$ cat src/rtl/seg7_display_scheduler.sv
// Round-robin / manual selector of four 32-bit debug words for the 8-digit hex display.
// Optional leading-zero blanking is built when SEG7_SCHED_BLANK_EN is defined.
module seg7_display_scheduler #(
  parameter logic [31:0] DWELL_CYCLES = 32'd50_000_000
) (
  input  logic         clock,
  input  logic         reset,
  input  logic [127:0] sourceData,
  input  logic [3:0]   sourceValid,
  input  logic         autoMode,
  input  logic         stepPulse,
  input  logic         holdDisplay,
  output logic [31:0]  displayData32,
  output logic [1:0]   sourceIndex,
  output logic         updateStrobe,
  output logic [7:0]   blankMask
);

  typedef enum logic {IDLE, SHOW} state_e;

  state_e      state_q, state_d;
  logic [31:0] data_q, data_d;
  logic [31:0] cnt_q, cnt_d;
  logic [1:0]  idx_q, idx_d;
  logic        strobe_q, strobe_d;
  logic        auto_q;
  logic [1:0]  nxt, low, j;
  logic        found, adv;

  // Current index is scanned last, so it only reselects itself when alone.
  always_comb begin
    nxt   = idx_q;
    low   = '0;
    found = 1'b0;
    j     = '0;
    for (int o = 1; o <= 4; o++) begin
      j = idx_q + 2'(o);
      if (!found && sourceValid[j]) begin
        nxt   = j;
        found = 1'b1;
      end
    end
    for (int i = 3; i >= 0; i--)
      if (sourceValid[i]) low = 2'(i);
  end

  always_comb begin
    state_d  = state_q;
    idx_d    = idx_q;
    data_d   = data_q;
    cnt_d    = cnt_q;
    strobe_d = 1'b0;
    adv      = 1'b0;
    unique case (state_q)
      IDLE: begin
        cnt_d  = '0;
        data_d = '0;
        if (|sourceValid) begin
          state_d  = SHOW;
          idx_d    = low;
          strobe_d = 1'b1;
          data_d   = sourceData[{low, 5'd0} +: 32];
        end
      end
      SHOW: begin
        if (sourceValid == 4'd0) begin
          state_d = IDLE;
          data_d  = '0;
          cnt_d   = '0;
        end else begin
          if (!sourceValid[idx_q]) begin
            adv   = 1'b1;
            cnt_d = '0;
          end else if (!holdDisplay) begin
            if (!autoMode) begin
              cnt_d = '0;
              adv   = stepPulse;
            end else if (autoMode != auto_q) begin
              cnt_d = '0;
            end else if (cnt_q == DWELL_CYCLES - 32'd1) begin
              adv   = 1'b1;
              cnt_d = '0;
            end else begin
              cnt_d = cnt_q + 32'd1;
            end
          end
          if (adv) begin
            idx_d    = nxt;
            strobe_d = (nxt != idx_q);
          end
          if (adv || !holdDisplay)
            data_d = sourceData[{idx_d, 5'd0} +: 32];
        end
      end
      default: ;
    endcase
  end

  always_ff @(posedge clock or posedge reset) begin
    if (reset) begin
      state_q  <= IDLE;
      data_q   <= '0;
      cnt_q    <= '0;
      idx_q    <= '0;
      strobe_q <= 1'b0;
      auto_q   <= 1'b0;
    end else begin
      state_q  <= state_d;
      data_q   <= data_d;
      cnt_q    <= cnt_d;
      idx_q    <= idx_d;
      strobe_q <= strobe_d;
      auto_q   <= autoMode;
    end
  end

  assign displayData32 = data_q;
  assign sourceIndex   = idx_q;
  assign updateStrobe  = strobe_q;

`ifdef SEG7_SCHED_BLANK_EN
  logic [7:0] blank_q, blank_d;

  // Digit 0 always shows, so a zero word still displays "0".
  always_comb begin
    blank_d = '0;
    for (int k = 1; k < 8; k++)
      blank_d[k] = ((data_d >> (4 * k)) == 32'd0);
  end

  always_ff @(posedge clock or posedge reset) begin
    if (reset) blank_q <= '0;
    else       blank_q <= blank_d;
  end

  assign blankMask = blank_q;
`else
  assign blankMask = 8'h00;
`endif

endmodule
$ cat config.mk
export PLATFORM = asap7
export DESIGN_NAME = seg7_display_scheduler
export DESIGN_NICKNAME = d
export VERILOG_FILES = /design/src/rtl/seg7_display_scheduler.sv
export SDC_FILE = /design/constraint.sdc
export NUM_CORES = 1
export LEC_CHECK = 0
export BUFFER_PORTS_ARGS = -buffer_cell BUFx2_ASAP7_75t_R
export CAP_MARGIN = 20
export CORE_AREA = 1 1 15.1 16.7
export CORNER = TC
export CTS_BUF_LIST = BUFx8_ASAP7_75t_R
export CTS_CLUSTER_DIAMETER = 20
export CTS_CLUSTER_SIZE = 30
export DETAILED_ROUTE_END_ITERATION = 8
export DIE_AREA = 0 0 16.1 17.7
export GPL_ROUTABILITY_DRIVEN = 1
export PLACE_DENSITY_LB_ADDON = 0.15
export SKIP_LAST_GASP = 1
export SYNTH_ARGS = -nofsm -noshare
export SYNTH_HDL_FRONTEND = slang
export SYNTH_SLANG_ARGS = --single-unit
$ cat constraint.sdc
# times in ps, capacitances in fF
create_clock -name clock -period 530 [get_ports clock]
set_input_delay 106 -clock clock [delete_from_list [all_inputs] [get_ports clock]]
set_output_delay 106 -clock clock [all_outputs]
set_load 2 [all_outputs]
==> results.txt, run 1 <==
The flow ran to the end, and the final reports show no timing, DRC or antenna violations. The global-route usage over all layers is 0.1114, and the post-synthesis sequential element count is 69. Clock-pin slew was measured on the worst setup and hold paths at 18 ps. After layout, the design draws a total of 1.133 mW.

The worst path needs 472.5 ps of the cycle, external delays included. The master cell of the clock root buffer is BUFx8_ASAP7_75t_R. Sorting the synthesized cells by how often they occur yields AND2x2_ASAP7_75t_R (206), AO21x1_ASAP7_75t_R (82), DFFASRHQNx1_ASAP7_75t_R (69).

The floorplan step set the die width to 16.10 um. The detailed router put a total of 950 um of wire on M2. The cell depth of the worst min-delay path came out at 1. The beginning of the worst register-to-register path is cnt_q[20].

The worst hold slack across all endpoints was 58.26 ps; the multi-input logic area was 61.22 um2. The run gives 33 as the number of distinct standard cells referenced by the synthesized netlist. For the DRC violation count after routing, the log shows 0. The detailed router finished its first iteration with 198 violations.

Summed over all layers, the routed wires come to 2.681 mm. The number of pins exceeding their max-slew limit in the final report was 0; the maximum clock insertion buffer count was 2. Averaged over all synthesized cells, the footprint is 0.1156 um2. The global placement routability congestion is 0.5786, and the worst slack after detailed placement is 63.48 ps.

The tools report the launch point of the worst hold path as autoMode. Setup slack on the critical path of the routed design comes to 57.50 ps. After routing, the total negative slack on setup checks comes to 0 ps.

Pin placement for this block handled 180 I/O pins. The die is 17.70 um tall. The number of clock buffers added by TritonCTS is 9. The total congestion overflow is 0. For this design the total switching power over the nets is 461.4 uW.

The final-report hold violation count is 0, and the maximum clock frequency is 2.116 GHz. The tools report the number of max-cap violations as 0. The relative slew slack came out at 0.2099. The floorplan step defined a die boundary enclosing 285.0 um2. The later pin in the worst-skew pair is clocked with a latency of 56 ps. The tools report the part of the Yosys area used for sequential elements as 0.2730.

The largest single stage delay on the critical path is 75 ps. The post-route cell area was 113.5 um2. Dividing the detail-routed wire length by the instance count gives 2.333 um.

The logs give 95.82 um2 for the cell area after synthesis and 671.3 uW for the internal power. In the synthesized netlist the dominant register cell turns out to be DFFASRHQNx1_ASAP7_75t_R. Grouping stages by cell kind, the critical path spends the most delay in simple AND/OR/NAND/NOR gates.

By instance count, the cell type seen most on the critical path is OR4x1_ASAP7_75t_R. After detailed routing, the number of vias per cell comes to 7.480. The tools report the critical path endpoint category as a flop. The number of buffer and inverter instances along the worst setup path came out at 1. TritonCTS built the clock tree. The number of global-route vias before repair was 7955. The required time of the critical path is 580 ps. The repair_antennas step left the layout with diodes totalling 0. Detailed placement ended at an HPWL of 1.868 mm. The critical path goes through OR4x1 -> OR4x1 -> OR5x1 -> OA21x2 -> AO221x2 -> BUFx3 -> OR2x2 -> AO32x1 -> OA33x2. The switching part of the total power was 0.4073; the fraction of synthesized cell area taken by the top area cell type was 0.2730. For the total number of yosys warnings, the log shows 1.

The final route contains 8595 vias. Number of gates resized after cts: 0. For this run, the post-layout net count is 1167. The clock tree synthesis step divided the H-tree into 3 levels.

The worst register-to-register path ends at displayData32[4]. At the pin with the least slew margin, the transition time is 252.8 ps. The sequential cells in the finished layout cover a total of 26.16 um2. The worst reg-to-reg path cell count is 9, and the number of hold buffers added after CTS is 0. The tools report the power share of the clock group as 0.122. The first global-routing pass estimated 4.102 mm of wire.

Entering global routing, the biggest net connects 51 pins. The fraction of final layout cells sized beyond drive strength 1 is 0.5585. The most common cell in the synthesized netlist is AND2x2_ASAP7_75t_R. The buffer count from post-CTS setup fixing was 0. Setup slack on the worst reg-to-reg path comes out at 58 ps.

The tools report the startpoint of the most critical setup path as cnt_q[20]. Setup repair after global routing left no endpoint under its margin. The maximum ir drop on the vdd rail came out at 2.804 mV. STA classifies the critical path startpoint as a flop. Detailed-router iteration count before antenna repair: 4. The final-report setup violation count is 0, and the final period utilization is 0.8915. Setup skew after layout: 4.662 ps. Ranked by total cell area, the synthesized netlist is headed by DFFASRHQNx1_ASAP7_75t_R (27%), AND2x2_ASAP7_75t_R (19%), AO21x1_ASAP7_75t_R (7.5%), OA21x2_ASAP7_75t_R (5.9%), BUFx2_ASAP7_75t_R (4.9%). The tools report the M3 wirelength from detailed routing as 1.296 mm. The tools report the hold-critical path endpoint as auto_q. After detailed routing, the M4 layer carries 295 um of wire. The count of buffers added on input and output ports is 171.

Post-synthesis async set-or-reset flop share: 1.000. Counting the fill cells in the layout gives 1291. Once detail routing completed, the nets flagged for antenna violations numbered 0.

Of all nets on the critical path, the largest fanout is 21. The combinational cell fraction of total power was 0.697; the synthesized netlist cell count was 829. The synthesized design spends more area on one cell type than any other, namely DFFASRHQNx1_ASAP7_75t_R. The power density over cell area is 9979 nW/um2, and the area added between synthesis and finish is 18.47%.

CTS saw 69 sinks. The core region is 216.1 um2. The run gives 57 as the floorplan row count. The worst setup path is of the flop to flop kind. The run gives 0.4435 as the initial core utilization.

In this run the worst hold path is classified as primary input to flop. After detailed placement, the total cell area comes to 111.0 um2. STA puts the critical path data arrival time at 522 ps. Leakage component of the power: 90.45 nW. The worst-path cell with the longest stage delay is DFFASRHQNx1_ASAP7_75t_R.

The run gives 0.181 as the sequential group share of total power.
==> cell families after synthesis <==
kind of cell           after synthesis  synth area share
AND/OR/NAND/NOR                    374            0.3475
XOR/XNOR                             5          0.008369
other                                2         0.0009130
buffers and inverters              133           0.08734
AO/OA/AOI/OAI                      246            0.2829
flip-flops                          69            0.2730
==> cell type report <==
class,instances,share of cell area
Sequential cell,69,0.2304
Tap cell,114,0.02928
Inverter,57,0.02209
Tie cell,77,0.02967
Clock buffer,9,0.01387
Clock inverter,7,0.008091
Timing Repair Buffer,191,0.1273
Multi-Input combinational cell,625,0.5393
==> metrics by stage <==
step                utilization  std cells
CTS                      0.5254       1149
global route             0.5254       1149
finish                   0.5254       1149
detailed placement       0.5138       1133
floorplan                     -        904
global placement         0.5138       1133
==> power by group through the flow <==
stage | logic [mW] | registers, mW | clock network [mW]
finish | 0.789 | 0.205 | 0.138
detailed placement | 0.787 | 0.209 | 0
floorplan | 0.678 | 0.207 | 0
global route | 0.822 | 0.207 | 0.145
CTS | 0.788 | 0.205 | 0.140
global placement | 0.784 | 0.208 | 0
==> worst register-to-register path: stages, from the launching register on <==
cell and delay [ps]:
DFFASRHQNx1_ASAP7_75t_R 75, OR4x1_ASAP7_75t_R 60, OR4x1_ASAP7_75t_R 44, OR5x1_ASAP7_75t_R 55
OA21x2_ASAP7_75t_R 31, AO221x2_ASAP7_75t_R 55, BUFx3_ASAP7_75t_R 44, OR2x2_ASAP7_75t_R 38
AO32x1_ASAP7_75t_R 29, OA33x2_ASAP7_75t_R 35
==> registers in the layout, indices dropped and copies added (netlist names) <==
name           cells
updateStrobe       1
state_q            1
displayData32     32
auto_q             1
cnt_q             32
sourceIndex        2
==> how the worst max path moves through the flow <==
stage	end	slack, ps	depth (start not counted)
final	displayData32[4]	58	9
after global routing	displayData32[7]	45	9
after CTS	displayData32[14]	65	9
after detailed placement	displayData32[14]	63	10
after global placement	displayData32[9]	65	10
after floorplan	cnt_q[26]	52	12
==> per-layer routing <==
metal,vias up,part of all wire,track usage
M7,-,0,0
M6,0,0,0
M5,0,0.052,0.03767
M4,140,0.11,0.03602
M3,642,0.48,0.2282
M2,4595,0.35,0.2420
M1,3218,-,-
==> layout by cell type, fill, tap and decap left out, types with 4 or more instances in the layout <==
master                   Yosys  final
AND2x2_ASAP7_75t_R         206    206
AND3x1_ASAP7_75t_R          28     28
AND4x1_ASAP7_75t_R           4      4
AO21x1_ASAP7_75t_R          82     82
AO32x1_ASAP7_75t_R          18     18
AOI21x1_ASAP7_75t_R          8      8
BUFx2_ASAP7_75t_R           65    171
BUFx3_ASAP7_75t_R            8     16
BUFx6f_ASAP7_75t_R           3      4
BUFx8_ASAP7_75t_R            0      9
DFFASRHQNx1_ASAP7_75t_R     69     69
INVx1_ASAP7_75t_R           57     56
NAND2x1_ASAP7_75t_R         30     30
NOR2x1_ASAP7_75t_R           4      4
OA211x2_ASAP7_75t_R         29     29
OA21x2_ASAP7_75t_R          55     55
OA33x2_ASAP7_75t_R          30     30
OAI21x1_ASAP7_75t_R         13     13
OR2x2_ASAP7_75t_R           41     41
OR3x1_ASAP7_75t_R           38     38
OR4x1_ASAP7_75t_R           16     16
TIEHIx1_ASAP7_75t_R          1     69
TIELOx1_ASAP7_75t_R          1      8
Note: power is estimated with default switching activity, not from simulation.
==> run 2: changes to the inputs <==
- ABC_AREA: not set -> 1
- CORE_AREA: 1 1 15.1 16.7 -> 1 1 14 15.5
- DIE_AREA: 0 0 16.1 17.7 -> 0 0 15 16.5
- RECOVER_POWER: not set -> 25
==> results.txt, run 2 <==
The run finished, with violations left. The final reports fail on max-slew violations. The count of nets after finishing was 1303; the power density over cell area was 12510 nW/um2. VDD sags by at most 5.293 mV. The logs give 0 for the total congestion overflow and 4.168 mm for the wire length of the first global-routing pass. Dividing the detail-routed wire length by the instance count gives 2.078 um. The number of primary I/O pins came out at 180.

The number of antenna cells inserted came out at 0. The run gives 87.75 nW as the leakage component of the power. Hold-critical path endpoint: auto_q. The top cell types in the final layout, fill and taps aside, are BUFx2_ASAP7_75t_R (171), INVx1_ASAP7_75t_R (112), NOR2x1_ASAP7_75t_R (112). From left edge to right edge, the die measures 15 um. The tools report the type of origin of the critical path as a flop.

For the pin with the worst max-slew slack, the measured transition is 394.8 ps. In this run the clock root is driven by a BUFx8_ASAP7_75t_R. The part of the Yosys area used for sequential elements came out at 0.2477.

The required time of the critical path was 566 ps; the post-synthesis async set-or-reset flop share was 1.000. For the global-route usage over all layers, the log shows 0.1320. The utilization of the core after routing came out at 0.6667. The die is 16.50 um tall.

The tools report the critical path endpoint category as a flop. Clock skew on the completed layout was measured at 3.062 ps. Across the run, the number of max-cap violations was 0. The final critical-path required period is 470.9 ps. By count the netlist is led by INVx1_ASAP7_75t_R (112), NOR2x1_ASAP7_75t_R (112), AO21x1_ASAP7_75t_R (110). For the relative slew slack, the log shows -0.2338. The signal on the critical path passes through BUFx3 -> XOR2x1 -> OAI21x1 -> NAND2x1 -> NOR2x1 -> NAND2x1 -> NAND2x1 -> NAND2x1 -> INVx1 -> AOI21x1 -> NAND2x1 -> BUFx3 -> NOR2x1 -> AOI21x1 -> AOI21x1. On the critical path, the stage with the largest delay is an instance of DFFASRHQNx1_ASAP7_75t_R. After layout, the design draws a total of 1.546 mW. The filler cell count was 1127.

The run gives 0 as the final-report hold violation count. After synthesis, the netlist uses 33 different library cells. The most common cell type on the critical path was NAND2x1_ASAP7_75t_R.

For this block, the initial DRC count from the detailed router was 225. The M3 wirelength from detailed routing is 1.357 mm. For the critical path arrival, the log shows 507 ps. For the global placement routability congestion, the log shows 0.5989.

The total number of yosys warnings came out at 1. The tightest min-delay check is of the primary input to flop type. The tools report the number of gates resized after cts as 0. For the number of pins exceeding their max-slew limit in the final report, the log shows 43. Predominant post-synthesis flop cell: DFFASRHQNx1_ASAP7_75t_R. The total vias in the final route is 9104, and the later-pin clock latency in the skew report is 54 ps.

The tools report the total M4 wirelength after detailed routing as 331 um. Detailed placement finished with a half-perimeter wire length of 1.925 mm. The largest net degree at the start of global routing is 66, and the total CTS buffers is 9. The library cell used most frequently in the layout, excluding fill and tap cells, is BUFx2_ASAP7_75t_R.

Clock-pin slew was measured on the worst setup and hold paths at 16 ps. The tools report the launch point of the worst hold path as autoMode. The run gives 0 as the antenna violation net count after detailed routing. TritonCTS built the clock tree. The maximum clock insertion buffer count is 2. The synthesized design spends more area on one cell type than any other, namely DFFASRHQNx1_ASAP7_75t_R. The total of buffers placed on input and output ports works out to 171. End of the worst register-to-register path: displayData32[14]. The startpoint-to-endpoint class of the critical path was flop to flop. The fraction of synthesized cell area taken by the top area cell type is 0.2477, and the area of the core is 185.5 um2.

The number of global-route vias before repair was 8764; the detailed-router iteration count before antenna repair was 4. The delay of the slowest critical-path stage is 99 ps, and the sink count of the clock tree is 69. The floorplan step defined a die boundary enclosing 247.5 um2. The cell area after synthesis was 105.6 um2. Of all nets on the critical path, the largest fanout is 11. The final period utilization was 0.8886; the routed length on M2 was 816 um. The via density per instance came out at 7.129. The worst register-to-register path begins at sourceIndex[0].

Counting cells, the worst reg-to-reg path comes to 15. The cell depth of the worst min-delay path is 1, and the synthesized netlist cell count is 958. Wires add up to 2.654 mm.

The buffer count from post-CTS setup fixing was 0; the fraction of final layout cells sized beyond drive strength 1 was 0.2741. For this run, the top clock speed supported by timing is 2.123 GHz. In this run the register-to-register setup slack is 59 ps. The final-report setup violation count was 0; the synthesized area per cell was 0.1102 um2.

Compared with the post-synthesis result, the final layout area differs by 17.06%. The clock tree synthesis step divided the H-tree into 3 levels. Setup total negative slack on the finished layout was measured at 0 ps. The floorplan row count was 53; the number of hold buffers added after CTS was 0. Setup repair after global routing left no endpoint under its margin. Yosys attributes the largest share of cell area to DFFASRHQNx1_ASAP7_75t_R (25%), AOI21x1_ASAP7_75t_R (12%), NOR2x1_ASAP7_75t_R (9.3%), AO21x1_ASAP7_75t_R (9.1%), NAND2x1_ASAP7_75t_R (8.9%). Synthesis inferred 69 register bits.

The logs give 0 for the DRC violation count after routing and 0.5695 for the initial core utilization.
-- run 2: area by class of cell --
cell class                 count  area, um2  area share
multi-input combinational    701      68.92      0.5574
sequential                    69      26.16      0.2116
timing repair buffer         194      14.89      0.1204
inverter                     114      5.016     0.04057
tie                           77      3.368     0.02724
tap                          106      3.091     0.02500
clock buffer                  10      1.750     0.01415
clock inverter                 6     0.4520    0.003656
-- run 2: stage by stage --
step,hold WS [ps],area (um2),setup WS [ps],cells
detailed placement,63.67,121.5,55.13,1261
global route,54.73,123.6,38.85,1277
floorplan,60.45,108.9,106.6,1033
finish,57.19,123.6,59.06,1277
global placement,63.10,121.5,63.88,1261
CTS,55.29,123.7,62.30,1277
-- run 2: worst max path at each step --
stage	startpoint	endpoint	depth (start not counted)
floorplan	sourceValid[1]	displayData32[10]	13
global placement	sourceValid[2]	displayData32[2]	14
detailed placement	sourceValid[2]	displayData32[14]	14
CTS	sourceIndex[0]	displayData32[14]	15
global route	sourceIndex[0]	displayData32[4]	15
finish	sourceIndex[0]	displayData32[14]	15
-- run 2: layer usage --
| layer | vias up | part of all wire | track usage |
|---|---|---|---|
| M6 | 0 | 0 | 0 |
| M3 | 708 | 0.51 | 0.2911 |
| M4 | 151 | 0.12 | 0.03741 |
| M1 | 3499 | - | - |
| M5 | 0 | 0.056 | 0.04732 |
| M2 | 4746 | 0.31 | 0.2653 |
| M7 | - | 0 | 0 |
-- run 2: kinds of logic after synthesis --
group | Yosys count | synth area share
AO/OA/AOI/OAI | 313 | 0.3142
XOR/XNOR | 3 | 0.004694
buffers and inverters | 186 | 0.09898
flip-flops | 69 | 0.2477
other | 2 | 0.0008283
AND/OR/NAND/NOR | 385 | 0.3337
-- run 2: worst max-delay path, delay by kind of cell, from the launching register on --
family / cells / cell delay (ps)
AOI/OAI and AO/OA: 4 / 76
xor gates and xnor gates: 1 / 29
buffers and inverters: 3 / 99
DFF: 1 / 99
and+or+nand+nor: 7 / 145
-- run 2: report_power, final --
group	leakage [nW]	switching, mW	internal, mW
clock	2.87	0.0624	0.0684
combinational	73.8	0.724	0.459
sequential	11.1	0.0336	0.199
total	87.8	0.820	0.726
==> run 3: changes to the inputs <==
- CORE_AREA: 1 1 14 15.5 -> 1 1 15 16.6
- DIE_AREA: 0 0 15 16.5 -> 0 0 16 17.6
==> results.txt, run 3 (same netlist as run 2, synthesis figures left out) <==
The flow ran to the end, and the final reports show no timing, DRC or antenna violations. The total power consumption of the routed design was 1.559 mW. Setup violations remaining at the end of the flow were counted as 0. The initial core utilization was 0.4926. In this run the worst hold path is classified as primary input to flop. The analysis attributes to cell leakage a power of 87.90 nW. Setup repair after global routing left no endpoint under its margin. The tools report the end of the worst register-to-register path as displayData32[9]. Max-cap violations in this run came to 0. Beginning of the worst register-to-register path: sourceIndex[0]. The count of non-filler cells in the finished layout was 1286; the largest net degree at the start of global routing was 65. The floorplan step set the die width to 16 um. VDD sags by at most 6.277 mV. The utilization of the core after routing was 0.5785. The power density over cell area was 12570 nW/um2; the routed length on M2 was 904 um.

The first detailed-routing pass took 4 iterations. The first global-routing pass estimated 4.212 mm of wire. 180 I/O pins were placed.

The total of buffers placed on input and output ports came out at 171. The detailed router finished its first iteration with 207 violations. Summed over all failing endpoints, the final setup total negative slack is 0 ps. The final-report hold violation count came out at 0. The fraction of final layout cells sized beyond drive strength 1 was 0.2739. The H-tree was split into 3 levels. TritonCTS built the clock tree.

The critical path arrival is 503 ps. Startpoint-to-endpoint class of the critical path: flop to flop. The later-pin clock latency in the skew report is 55 ps, and the total wirelength of the detailed-routed design is 2.716 mm. For this run the aggregate overflow at the end of global routing stands at 0.

The final period utilization came out at 0.8808. The logs give 69 for the sink count of the clock tree and 214.4 um2 for the area of the core. In the layout the commonest cells are BUFx2_ASAP7_75t_R (172), INVx1_ASAP7_75t_R (113), NOR2x1_ASAP7_75t_R (112). The logs give 0 for the number of pins exceeding their max-slew limit in the final report and 1304 for the count of nets after finishing. Across the routed clock network, the largest skew measured is 3.652 ps.

The type of origin of the critical path was a flop. The die height is 17.60 um. Summed over all nets, wire length on M4 after detailed routing comes to 301 um.

The logs give 1330 for the filler cell count and 0.5764 for the global placement routability congestion. Clock-pin slew was measured on the worst setup and hold paths at 16 ps. The cell depth of the worst min-delay path was 1; the register area was 26.16 um2. The area added between synthesis and finish works out to 17.45%. The tools report the hold-critical path endpoint as auto_q. Static timing analysis puts the maximum clock frequency at 2.142 GHz. In this run the post-CTS setup repair buffer count came out at 0.

The global-route usage over all layers came out at 0.1163. For the maximum clock insertion buffer count, the log shows 2. After clock tree synthesis, the flow added hold-fix buffers numbering 0. The placed instances occupy a cell area of 121.7 um2.

Using the TritonRoute via totals, the vias-per-cell ratio works out to 7.043. The tools report the critical path endpoint category as a flop. For the worst flop-to-flop path, the logic depth is 13.

The tree is rooted in a BUFx8_ASAP7_75t_R. The logs give 124.0 um2 for the post-route cell area and 0 for the antenna violation net count after detailed routing. In this run the most critical hold path is launched from autoMode. After detailed routing, the number of remaining DRC violations is 0.

Row generation in the floorplan step produced 57 rows. The required time of the critical path was 566 ps. The library cell used most frequently in the layout, excluding fill and tap cells, is BUFx2_ASAP7_75t_R. In this run the register-to-register setup slack is 63 ps. The detailed-placement wirelength estimate came out at 2.003 mm. The number of global-route vias before repair was 8624; the number of antenna cells inserted was 0. For the number of gates resized after cts, the log shows 0. The final critical-path required period is 466.8 ps. In this run the worst path has a maximum fanout of 17. After detailed placement, the design holds a cell count of 1270.

In this run, CTS created clock tree buffers numbering 9. The final route contains 9057 vias. The relative slew slack came out at 0.1242. The top metal layer carrying routed signals was M5. The area enclosed by the die boundary was 281.6 um2; the worst-margin pin slew was 280.2 ps. Wire segments on M3 add up to 1.393 mm in the final route. Dividing the detail-routed wire length by the instance count gives 2.112 um. The run gives 68.92 um2 as the multi-input logic area.
-- run 3: worst max-delay path by stage --
stage              startpoint                end
2_1_floorplan  sourceValid[1]  displayData32[10]
3_3_place_gp   sourceValid[1]   displayData32[9]
3_5_place_dp   sourceValid[1]  displayData32[12]
4_1_cts        sourceIndex[0]  displayData32[25]
5_1_grt        sourceIndex[0]  displayData32[23]
6_report       sourceIndex[0]   displayData32[9]
-- run 3: cell type report --
cell class | count | area share
Tap cell | 114 | 0.02680
Tie cell | 77 | 0.02715
Clock inverter | 4 | 0.002116
Inverter | 114 | 0.04043
Timing Repair Buffer | 195 | 0.1201
Clock buffer | 12 | 0.01693
Sequential cell | 69 | 0.2109
Multi-Input combinational cell | 701 | 0.5556
-- run 3: layer usage --
metal | up-vias | global-route usage
M7 | - | 0
M6 | 0 | 0
M5 | 0 | 0.03072
M4 | 126 | 0.03491
M3 | 635 | 0.2574
M2 | 4796 | 0.2399
M1 | 3500 | -
-- run 3: critical path, cell delays in order (launching register included) --
cell	delay [ps]
DFFASRHQNx1_ASAP7_75t_R	90
BUFx3_ASAP7_75t_R	41
XOR2x1_ASAP7_75t_R	31
OAI21x1_ASAP7_75t_R	27
NAND3x1_ASAP7_75t_R	32
NOR2x1_ASAP7_75t_R	23
NAND2x1_ASAP7_75t_R	17
NAND2x1_ASAP7_75t_R	15
OAI21x1_ASAP7_75t_R	27
NAND2x1_ASAP7_75t_R	46
BUFx6f_ASAP7_75t_R	45
NOR2x1_ASAP7_75t_R	18
OAI21x1_ASAP7_75t_R	14
AOI21x1_ASAP7_75t_R	12
-- run 3: stage by stage --
step	hold WS (ps)	worst slack, ps
final	56.87	63.18
after global routing	54.18	49.21
after CTS	55.22	68.93
after detailed placement	64.11	52.79
after global placement	63.30	57.34
after floorplan	60.45	106.6
-- run 3: report_power, final --
group	internal (mW)	total, mW	switching [mW]
combinational	0.463	1.19	0.726
clock	0.0788	0.138	0.0593
sequential	0.199	0.232	0.0329
